--- config.mk ---
export PLATFORM = asap7
export DESIGN_NAME = instr_encoder
export DESIGN_NICKNAME = d
export VERILOG_FILES = /design/src/rtl/mycpu_pkg.sv /design/src/rtl/instr_field_pack.sv /design/src/rtl/instr_encoder.sv
export SDC_FILE = /design/constraint.sdc
export NUM_CORES = 1
export LEC_CHECK = 0
export ABC_AREA = 1
export BUFFER_PORTS_ARGS = -buffer_cell BUFx3_ASAP7_75t_R
export CELL_PAD_IN_SITES_DETAIL_PLACEMENT = 0
export CELL_PAD_IN_SITES_GLOBAL_PLACEMENT = 2
export CORE_ASPECT_RATIO = 0.9
export CORE_MARGIN = 1
export CORE_UTILIZATION = 38
export CORNER = BC
export CTS_CLUSTER_SIZE = 16
export DETAILED_ROUTE_END_ITERATION = 8
export PLACE_DENSITY_LB_ADDON = 0.08
export RECOVER_POWER = 50
export SLEW_MARGIN = 10
export SYNTH_ARGS = -nofsm -noshare
export SYNTH_HDL_FRONTEND = slang
export SYNTH_SLANG_ARGS = --single-unit
--- constraint.sdc ---
# times in ps, capacitances in fF
create_clock -name clk -period 300 [get_ports clk]
set_input_delay 45 -clock clk [delete_from_list [all_inputs] [get_ports clk]]
set_output_delay 45 -clock clk [all_outputs]
set_load 2 [all_outputs]
--- src/rtl/mycpu_pkg.sv ---
// -----------------------------------------------------------------------------
// mycpu_pkg -- shared CPU definitions.
//
// Holds the operation enumeration (op_t), the instruction word type (word_t)
// and the MIPS32 field constants (primary opcodes, SPECIAL funct codes,
// REGIMM rt codes, COP0 rs codes). Decode-side logic reuses the same
// constants, so the encoder and decoder cannot disagree on field values.
// Small helpers assemble the common R/I/COP0 word layouts.
// -----------------------------------------------------------------------------
package mycpu_pkg;

  typedef logic [31:0] word_t;

  typedef enum logic [5:0] {
    OP_NOP,
    OP_SLL, OP_SRL, OP_SRA, OP_SLLV, OP_SRLV, OP_SRAV,
    OP_JR, OP_JALR, OP_SYSCALL, OP_BREAK,
    OP_MFHI, OP_MTHI, OP_MFLO, OP_MTLO,
    OP_MULT, OP_MULTU, OP_DIV, OP_DIVU,
    OP_ADD, OP_ADDU, OP_SUB, OP_SUBU,
    OP_AND, OP_OR, OP_XOR, OP_NOR, OP_SLT, OP_SLTU,
    OP_BLTZ, OP_BGEZ, OP_BLTZAL, OP_BGEZAL,
    OP_BEQ, OP_BNE, OP_BLEZ, OP_BGTZ,
    OP_ADDI, OP_ADDIU, OP_SLTI, OP_SLTIU, OP_ANDI, OP_ORI, OP_XORI, OP_LUI,
    OP_LB, OP_LH, OP_LW, OP_LBU, OP_LHU, OP_SB, OP_SH, OP_SW,
    OP_J, OP_JAL,
    OP_MFC0, OP_MTC0, OP_ERET,
    OP_DECODE_ERROR
  } op_t;

  // Primary opcodes
  localparam logic [5:0] OPC_SPECIAL = 6'b000000;
  localparam logic [5:0] OPC_REGIMM  = 6'b000001;
  localparam logic [5:0] OPC_J       = 6'b000010;
  localparam logic [5:0] OPC_JAL     = 6'b000011;
  localparam logic [5:0] OPC_BEQ     = 6'b000100;
  localparam logic [5:0] OPC_BNE     = 6'b000101;
  localparam logic [5:0] OPC_BLEZ    = 6'b000110;
  localparam logic [5:0] OPC_BGTZ    = 6'b000111;
  localparam logic [5:0] OPC_ADDI    = 6'b001000;
  localparam logic [5:0] OPC_ADDIU   = 6'b001001;
  localparam logic [5:0] OPC_SLTI    = 6'b001010;
  localparam logic [5:0] OPC_SLTIU   = 6'b001011;
  localparam logic [5:0] OPC_ANDI    = 6'b001100;
  localparam logic [5:0] OPC_ORI     = 6'b001101;
  localparam logic [5:0] OPC_XORI    = 6'b001110;
  localparam logic [5:0] OPC_LUI     = 6'b001111;
  localparam logic [5:0] OPC_COP0    = 6'b010000;
  localparam logic [5:0] OPC_LB      = 6'b100000;
  localparam logic [5:0] OPC_LH      = 6'b100001;
  localparam logic [5:0] OPC_LW      = 6'b100011;
  localparam logic [5:0] OPC_LBU     = 6'b100100;
  localparam logic [5:0] OPC_LHU     = 6'b100101;
  localparam logic [5:0] OPC_SB      = 6'b101000;
  localparam logic [5:0] OPC_SH      = 6'b101001;
  localparam logic [5:0] OPC_SW      = 6'b101011;

  // SPECIAL funct codes
  localparam logic [5:0] FUNCT_SLL     = 6'b000000;
  localparam logic [5:0] FUNCT_SRL     = 6'b000010;
  localparam logic [5:0] FUNCT_SRA     = 6'b000011;
  localparam logic [5:0] FUNCT_SLLV    = 6'b000100;
  localparam logic [5:0] FUNCT_SRLV    = 6'b000110;
  localparam logic [5:0] FUNCT_SRAV    = 6'b000111;
  localparam logic [5:0] FUNCT_JR      = 6'b001000;
  localparam logic [5:0] FUNCT_JALR    = 6'b001001;
  localparam logic [5:0] FUNCT_SYSCALL = 6'b001100;
  localparam logic [5:0] FUNCT_BREAK   = 6'b001101;
  localparam logic [5:0] FUNCT_MFHI    = 6'b010000;
  localparam logic [5:0] FUNCT_MTHI    = 6'b010001;
  localparam logic [5:0] FUNCT_MFLO    = 6'b010010;
  localparam logic [5:0] FUNCT_MTLO    = 6'b010011;
  localparam logic [5:0] FUNCT_MULT    = 6'b011000;
  localparam logic [5:0] FUNCT_MULTU   = 6'b011001;
  localparam logic [5:0] FUNCT_DIV     = 6'b011010;
  localparam logic [5:0] FUNCT_DIVU    = 6'b011011;
  localparam logic [5:0] FUNCT_ADD     = 6'b100000;
  localparam logic [5:0] FUNCT_ADDU    = 6'b100001;
  localparam logic [5:0] FUNCT_SUB     = 6'b100010;
  localparam logic [5:0] FUNCT_SUBU    = 6'b100011;
  localparam logic [5:0] FUNCT_AND     = 6'b100100;
  localparam logic [5:0] FUNCT_OR      = 6'b100101;
  localparam logic [5:0] FUNCT_XOR     = 6'b100110;
  localparam logic [5:0] FUNCT_NOR     = 6'b100111;
  localparam logic [5:0] FUNCT_SLT     = 6'b101010;
  localparam logic [5:0] FUNCT_SLTU    = 6'b101011;

  // REGIMM rt codes
  localparam logic [4:0] RT_BLTZ   = 5'b00000;
  localparam logic [4:0] RT_BGEZ   = 5'b00001;
  localparam logic [4:0] RT_BLTZAL = 5'b10000;
  localparam logic [4:0] RT_BGEZAL = 5'b10001;

  // COP0 rs codes
  localparam logic [4:0] COP0_RS_MF = 5'b00000;
  localparam logic [4:0] COP0_RS_MT = 5'b00100;

  // ERET is a fixed word: COP0, CO bit set, funct 011000
  localparam word_t WORD_ERET = {OPC_COP0, 1'b1, 19'b0, 6'b011000};

  function automatic word_t mk_r(input logic [4:0] rs, input logic [4:0] rt,
                                 input logic [4:0] rd, input logic [4:0] sa,
                                 input logic [5:0] funct);
    return {OPC_SPECIAL, rs, rt, rd, sa, funct};
  endfunction

  function automatic word_t mk_i(input logic [5:0] opc, input logic [4:0] rs,
                                 input logic [4:0] rt, input logic [15:0] imm);
    return {opc, rs, rt, imm};
  endfunction

  function automatic word_t mk_cop0(input logic [4:0] rs_code,
                                    input logic [4:0] rt, input logic [4:0] rd);
    return {OPC_COP0, rs_code, rt, rd, 11'b0};
  endfunction

endpackage

--- src/rtl/instr_field_pack.sv ---
// -----------------------------------------------------------------------------
// instr_field_pack -- purely combinational MIPS32 field encoder.
//
// Ports:
//   op     in  op_t      operation to encode
//   rs/rt/rd/shamt in 5  register and shift fields
//   imm    in  16        immediate / branch offset
//   target in  26        jump target
//   instr  out word_t    encoded word (fields an op does not use are zero)
//   err    out 1         op has no encoding; instr is then zero
// -----------------------------------------------------------------------------
module instr_field_pack
  import mycpu_pkg::*;
(
  input  op_t         op,
  input  logic [4:0]  rs,
  input  logic [4:0]  rt,
  input  logic [4:0]  rd,
  input  logic [4:0]  shamt,
  input  logic [15:0] imm,
  input  logic [25:0] target,
  output word_t       instr,
  output logic        err
);

  localparam logic [4:0] Z5 = 5'd0;

  always_comb begin
    instr = '0;
    err   = 1'b0;
    case (op)
      OP_NOP:     instr = '0;
      // Constant shifts take the amount from shamt; rs is not a source.
      OP_SLL:     instr = mk_r(Z5, rt, rd, shamt, FUNCT_SLL);
      OP_SRL:     instr = mk_r(Z5, rt, rd, shamt, FUNCT_SRL);
      OP_SRA:     instr = mk_r(Z5, rt, rd, shamt, FUNCT_SRA);
      OP_SLLV:    instr = mk_r(rs, rt, rd, Z5, FUNCT_SLLV);
      OP_SRLV:    instr = mk_r(rs, rt, rd, Z5, FUNCT_SRLV);
      OP_SRAV:    instr = mk_r(rs, rt, rd, Z5, FUNCT_SRAV);
      OP_JR:      instr = mk_r(rs, Z5, Z5, Z5, FUNCT_JR);
      OP_JALR:    instr = mk_r(rs, Z5, rd, Z5, FUNCT_JALR);
      // The 20-bit code field of SYSCALL/BREAK is always emitted as zero.
      OP_SYSCALL: instr = mk_r(Z5, Z5, Z5, Z5, FUNCT_SYSCALL);
      OP_BREAK:   instr = mk_r(Z5, Z5, Z5, Z5, FUNCT_BREAK);
      OP_MFHI:    instr = mk_r(Z5, Z5, rd, Z5, FUNCT_MFHI);
      OP_MTHI:    instr = mk_r(rs, Z5, Z5, Z5, FUNCT_MTHI);
      OP_MFLO:    instr = mk_r(Z5, Z5, rd, Z5, FUNCT_MFLO);
      OP_MTLO:    instr = mk_r(rs, Z5, Z5, Z5, FUNCT_MTLO);
      OP_MULT:    instr = mk_r(rs, rt, Z5, Z5, FUNCT_MULT);
      OP_MULTU:   instr = mk_r(rs, rt, Z5, Z5, FUNCT_MULTU);
      OP_DIV:     instr = mk_r(rs, rt, Z5, Z5, FUNCT_DIV);
      OP_DIVU:    instr = mk_r(rs, rt, Z5, Z5, FUNCT_DIVU);
      OP_ADD:     instr = mk_r(rs, rt, rd, Z5, FUNCT_ADD);
      OP_ADDU:    instr = mk_r(rs, rt, rd, Z5, FUNCT_ADDU);
      OP_SUB:     instr = mk_r(rs, rt, rd, Z5, FUNCT_SUB);
      OP_SUBU:    instr = mk_r(rs, rt, rd, Z5, FUNCT_SUBU);
      OP_AND:     instr = mk_r(rs, rt, rd, Z5, FUNCT_AND);
      OP_OR:      instr = mk_r(rs, rt, rd, Z5, FUNCT_OR);
      OP_XOR:     instr = mk_r(rs, rt, rd, Z5, FUNCT_XOR);
      OP_NOR:     instr = mk_r(rs, rt, rd, Z5, FUNCT_NOR);
      OP_SLT:     instr = mk_r(rs, rt, rd, Z5, FUNCT_SLT);
      OP_SLTU:    instr = mk_r(rs, rt, rd, Z5, FUNCT_SLTU);
      // REGIMM: the rt slot carries the branch kind, caller's rt is dropped.
      OP_BLTZ:    instr = mk_i(OPC_REGIMM, rs, RT_BLTZ, imm);
      OP_BGEZ:    instr = mk_i(OPC_REGIMM, rs, RT_BGEZ, imm);
      OP_BLTZAL:  instr = mk_i(OPC_REGIMM, rs, RT_BLTZAL, imm);
      OP_BGEZAL:  instr = mk_i(OPC_REGIMM, rs, RT_BGEZAL, imm);
      OP_BEQ:     instr = mk_i(OPC_BEQ, rs, rt, imm);
      OP_BNE:     instr = mk_i(OPC_BNE, rs, rt, imm);
      // BLEZ/BGTZ compare rs against zero; rt must be zero.
      OP_BLEZ:    instr = mk_i(OPC_BLEZ, rs, Z5, imm);
      OP_BGTZ:    instr = mk_i(OPC_BGTZ, rs, Z5, imm);
      OP_ADDI:    instr = mk_i(OPC_ADDI, rs, rt, imm);
      OP_ADDIU:   instr = mk_i(OPC_ADDIU, rs, rt, imm);
      OP_SLTI:    instr = mk_i(OPC_SLTI, rs, rt, imm);
      OP_SLTIU:   instr = mk_i(OPC_SLTIU, rs, rt, imm);
      OP_ANDI:    instr = mk_i(OPC_ANDI, rs, rt, imm);
      OP_ORI:     instr = mk_i(OPC_ORI, rs, rt, imm);
      OP_XORI:    instr = mk_i(OPC_XORI, rs, rt, imm);
      OP_LUI:     instr = mk_i(OPC_LUI, Z5, rt, imm);
      OP_LB:      instr = mk_i(OPC_LB, rs, rt, imm);
      OP_LH:      instr = mk_i(OPC_LH, rs, rt, imm);
      OP_LW:      instr = mk_i(OPC_LW, rs, rt, imm);
      OP_LBU:     instr = mk_i(OPC_LBU, rs, rt, imm);
      OP_LHU:     instr = mk_i(OPC_LHU, rs, rt, imm);
      OP_SB:      instr = mk_i(OPC_SB, rs, rt, imm);
      OP_SH:      instr = mk_i(OPC_SH, rs, rt, imm);
      OP_SW:      instr = mk_i(OPC_SW, rs, rt, imm);
      OP_J:       instr = {OPC_J, target};
      OP_JAL:     instr = {OPC_JAL, target};
      OP_MFC0:    instr = mk_cop0(COP0_RS_MF, rt, rd);
      OP_MTC0:    instr = mk_cop0(COP0_RS_MT, rt, rd);
      OP_ERET:    instr = WORD_ERET;
      // DECODE_ERROR and any out-of-range op value
      default: begin
        instr = '0;
        err   = 1'b1;
      end
    endcase
  end

endmodule

--- src/rtl/instr_encoder.sv ---
// -----------------------------------------------------------------------------
// instr_encoder -- MIPS32 instruction encoder with valid/ready handshakes.
//
// The field encoding lives in instr_field_pack; this module only carries the
// encoded word through a 2-entry skid buffer (output register + skid register)
// so in_ready is a flop and never depends combinationally on out_ready.
//
// Ports:
//   clk, resetn (async, active-low)
//   in_valid/in_ready, in_op, in_rs, in_rt, in_rd, in_shamt, in_imm, in_target
//   out_valid/out_ready, out_instr, out_err
//   err_count [15:0]  only when INSTR_ENCODER_ERRCNT_EN is defined: saturating
//                     count of output handshakes that carried out_err=1
// -----------------------------------------------------------------------------
module instr_encoder
  import mycpu_pkg::*;
(
  input  logic        clk,
  input  logic        resetn,
  input  logic        in_valid,
  output logic        in_ready,
  input  op_t         in_op,
  input  logic [4:0]  in_rs,
  input  logic [4:0]  in_rt,
  input  logic [4:0]  in_rd,
  input  logic [4:0]  in_shamt,
  input  logic [15:0] in_imm,
  input  logic [25:0] in_target,
  output logic        out_valid,
  input  logic        out_ready,
  output word_t       out_instr,
  output logic        out_err
`ifdef INSTR_ENCODER_ERRCNT_EN
  ,
  output logic [15:0] err_count
`endif
);

  word_t pack_instr;
  logic  pack_err;

  instr_field_pack u_pack (
    .op     (in_op),
    .rs     (in_rs),
    .rt     (in_rt),
    .rd     (in_rd),
    .shamt  (in_shamt),
    .imm    (in_imm),
    .target (in_target),
    .instr  (pack_instr),
    .err    (pack_err)
  );

  logic  out_valid_q, out_valid_d;
  word_t out_instr_q, out_instr_d;
  logic  out_err_q,   out_err_d;
  logic  skid_valid_q, skid_valid_d;
  word_t skid_instr_q, skid_instr_d;
  logic  skid_err_q,   skid_err_d;
  logic  in_ready_q,   in_ready_d;

  logic in_fire;
  logic out_fire;

  assign in_fire  = in_valid & in_ready_q;
  assign out_fire = out_valid_q & out_ready;

  always_comb begin
    out_valid_d  = out_valid_q;
    out_instr_d  = out_instr_q;
    out_err_d    = out_err_q;
    skid_valid_d = skid_valid_q;
    skid_instr_d = skid_instr_q;
    skid_err_d   = skid_err_q;

    if (!out_valid_q || out_fire) begin
      // Output slot frees up: the skid entry is older than any new input,
      // and in_fire cannot coincide with a full skid, so order is kept.
      if (skid_valid_q) begin
        out_valid_d  = 1'b1;
        out_instr_d  = skid_instr_q;
        out_err_d    = skid_err_q;
        skid_valid_d = 1'b0;
      end else if (in_fire) begin
        out_valid_d = 1'b1;
        out_instr_d = pack_instr;
        out_err_d   = pack_err;
      end else begin
        out_valid_d = 1'b0;
      end
    end else if (in_fire) begin
      // Output stalled: park the new word in the skid register.
      skid_valid_d = 1'b1;
      skid_instr_d = pack_instr;
      skid_err_d   = pack_err;
    end

    in_ready_d = ~skid_valid_d;
  end

  // --- output + skid register stage ---
  always_ff @(posedge clk or negedge resetn) begin
    if (!resetn) begin
      out_valid_q  <= 1'b0;
      out_instr_q  <= '0;
      out_err_q    <= 1'b0;
      skid_valid_q <= 1'b0;
      skid_instr_q <= '0;
      skid_err_q   <= 1'b0;
      in_ready_q   <= 1'b1;
    end else begin
      out_valid_q  <= out_valid_d;
      out_instr_q  <= out_instr_d;
      out_err_q    <= out_err_d;
      skid_valid_q <= skid_valid_d;
      skid_instr_q <= skid_instr_d;
      skid_err_q   <= skid_err_d;
      in_ready_q   <= in_ready_d;
    end
  end

  assign in_ready  = in_ready_q;
  assign out_valid = out_valid_q;
  assign out_instr = out_instr_q;
  assign out_err   = out_err_q;

`ifdef INSTR_ENCODER_ERRCNT_EN
  logic [15:0] err_count_q, err_count_d;

  always_comb begin
    err_count_d = err_count_q;
    if (out_fire && out_err_q && (err_count_q != 16'hFFFF)) begin
      err_count_d = err_count_q + 16'd1;
    end
  end

  always_ff @(posedge clk or negedge resetn) begin
    if (!resetn) begin
      err_count_q <= '0;
    end else begin
      err_count_q <= err_count_d;
    end
  end

  assign err_count = err_count_q;
`endif

endmodule

==> results.md <==
- Logic pwr share: 0.454
- Hold Fails Final Rpt: 0
- Rows: 54
- Asr flop ratio synth: 1.00
- Chip height: 16.8 um
- CTS Sinks: a little under 70
- Final nets: between 1,000 and 1,500
- Final setup viols: 0
- Initial DRC Count: around 120
- Pleak: ~0.060 uW
- Clk slew on worst S/H paths: approximately 20 ps
- Most area-consuming cells after synthesis: DFFASRHQNx1 28%, OAI21x1 13%, NAND2x1 11%
- Reg2Reg Depth: 8
- Minimum clock period: around 240 ps
- Yosys top cell by area: DFFASRHQNx1
- Crit path arrival time: between 200 and 300 ps
- Dpl hpwl: roughly 1900 um
- Cell Area, Synth: 93.0 um2
- Drc violations: 0
- Share of cells above drive strength 1: 0.225
- Worst setup SP type: flip-flop
- Total gr overflow: 0
- Critical path required time: 334 ps
- Post-CTS Setup Bufs: 0
- Yosys warnings: 1
- Vias in the first global route: roughly 6,800
- Clk_skew: ~3.6 ps
- FF/Latch Area: 26.2 um2
- Actual slew at the worst max-slew pin: 145 ps
- Multi-input gate area: 59.4 um2
- #FFs+latches synth: a little under 70
- Antenna fix cells: 0
- Initial core utilization: 0.389
- TritonCTS clock tree: built
- M3 Use GR: 0.172
- Die X: 18.5 um
- Post-Layout Cell Count: between 1,000 and 1,500
- FMAX: 4180 MHz
- Largest net degree at the start of global routing: 62
- RePlAce Congestion: just over 0.6
- Unrepaired setup endpoints after global routing: false
- Total negative slack: 0 ps
- Via density: roughly 6.9
- Top_reg_cell synth: DFFASRHQNx1
- Via Count: 7,291
- Total track usage: 0.0922
- R2r setup slk: roughly 61 ps
- I/O pin count: ~110
- Area growth syn-to-layout: 17.9%
- First-pass DRT Iterations: 3
- Critical path peak fanout: 23
- First-pass GRT wire length: 3650 um
- H-tree depth: 3
- NetSw: ~550 uW
- Internal: ~780 uW
- Slew headroom: 0.548
- Clock Latency Late Sink: 49 ps
- Power Density: 12,200 nW/um2
- Post-Place Cells: roughly 1,000
- Reg-to-reg endpoint: out_instr[14]
- Seq/Total Area, Yosys: 0.281
- Buffers on Ports: 106
- Drt total wl: 2320 um
- Crit Path Category: flip-flop to flip-flop
- Global routing M4 resource utilization: 0.0261
- Final Cycle Share: 0.797
- Final Core Density: 0.458
- Critical Path End: out_instr[14]
- Flop pwr share: 0.359
- Status: finished, final reports clean
- GR peak layer: M2
- CP startpoint: skid_valid_q
- Worst min-delay path class: input port to flip-flop
- Yosys cell types: 34
- Post-Synthesis Cells: 760
- Clock power frac: 0.187
- Maximum vdd drop: 0.00694 V
- Sw Share: 0.416
- Root Driver: BUFx4
- Die ar.: roughly 310 um2
- Max clock buf depth: 2
- Worst r2r src: skid_valid_q
- Max-slew violation count: 0
- CTS buffer count: 9
- Core ar.: approximately 240 um2
- Max cap viols: 0
- # fillers: 1,338
- Avg Inst Size Synth: 0.122 um2
- Crit. End Element: flip-flop
- Yosys top cell area share: 0.281
- Routed len/inst: between 2 and 2.5 um
- Routed Antenna Nets: 0
- M2 Use GR: 0.233
-- routing by layer --
layer / routed length, um / vias up
M7: 0 / -
M6: 0 / 0
M5: 61 / 0
M4: 208 / 59
M3: 1060 / 419
M2: 994 / 4039
M1: - / 2774
-- power by group through the flow --
stage               Combinational [uW]  Sequential, uW  Clock (uW)
floorplan                          452             482           0
global placement                   614             488           0
detailed placement                 617             489           0
CTS                                619             480         254
global route                       637             485         264
finish                             605             479         249
-- per-stage QoR --
step | total power (uW) | hold WS (ps) | setup slack, ps | instance area, um2
global placement | 1100 | 37.8 | 30.3 | 108
CTS | 1350 | 9.20 | 71.8 | 110
detailed placement | 1110 | 38.1 | 28.6 | 108
floorplan | 934 | 19.2 | 59.7 | 96.0
global route | 1390 | 7.02 | 49.6 | 110
finish | 1330 | 11.3 | 60.9 | 110
-- worst min path at each step --
stage / from / end / slack (ps) / cells after the start
after floorplan: resetn / in_ready / 19 / 0
after detailed placement: skid_instr_q[21] / skid_instr_q[21] / 38 / 1
final: out_ready / out_valid / 11 / 3
after global routing: out_ready / out_valid / 7 / 3
after global placement: skid_instr_q[26] / skid_instr_q[26] / 38 / 1
after CTS: out_ready / out_valid / 9 / 3
-- placed cells by master, fill, tap and decap left out, types with 2 or more instances in the layout --
cell         netlist  routed
NAND2x1          121     121
BUFx3              7     107
OAI21x1          103     103
INVx1             88      88
NOR2x1            87      87
AO21x1            69      69
DFFASRHQNx1       69      69
TIEHIx1            1      69
AOI21x1           53      53
NOR3x1            22      22
NAND3x1           21      21
BUFx2             17      18
AND2x2            15      15
NOR2x2            14      14
NAND2x2           13      13
AND3x1            12      12
BUFx4              0       9
INVx2              7       7
INVx3              3       5
OA21x2             5       5
AO32x1             5       5
AO21x2             5       5
BUFx6f             1       5
OAI22x1            4       4
AND4x1             4       4
INVx4              1       2
OR2x2              2       2
AOI211x1           2       2
INVx5              0       2
-- repair_timing --
| item | CTS | global route |
|---|---|---|
| hold buffers | 2 | 0 |
| endpoints found under the hold margin | 6 | 0 |
| resized for setup | 0 | 0 |
-- worst max-delay path, stage by stage (launching register included) --
cell         delay, ps
DFFASRHQNx1         62
INVx1               21
NOR2x1              20
NOR2x1              15
INVx2               27
BUFx6f              31
AOI21x1             16
OAI21x1             13
NAND2x1             10
-- state kept, by name, summed over array words and instances, names as in the netlist --
register      count
skid_instr_q     32
out_err           1
skid_valid_q      1
in_ready          1
out_instr        32
skid_err_q        1
out_valid         1
-- cells by family after synthesis --
family                 synth area share
buffers and inverters            0.0802
DFF                               0.281
AOI/OAI and AO/OA                 0.289
other                          0.000470
and+or+nand+nor                   0.349
-- final cells by class --
cell class / instances / share of cell area
well taps: 108 / 0.0287
flip-flops and latches: 69 / 0.239
inverters: 100 / 0.0429
clock buffers: 10 / 0.00997
repair buffers: 130 / 0.104
clock inverters: 6 / 0.00691
tie cells: 69 / 0.0275
multi-input cells: 561 / 0.541
-- cells in the mapped netlist, types with 4 or more instances --
master,number
AND3x1,12
OAI22x1,4
NOR3x1,22
AND4x1,4
BUFx2,17
AO21x2,5
NAND2x1,121
BUFx3,7
NOR2x2,14
OA21x2,5
AOI21x1,53
AO21x1,69
NOR2x1,87
INVx2,7
DFFASRHQNx1,69
AND2x2,15
OAI21x1,103
NAND2x2,13
NAND3x1,21
INVx1,88
AO32x1,5
Note: power is estimated with default switching activity, not from simulation.
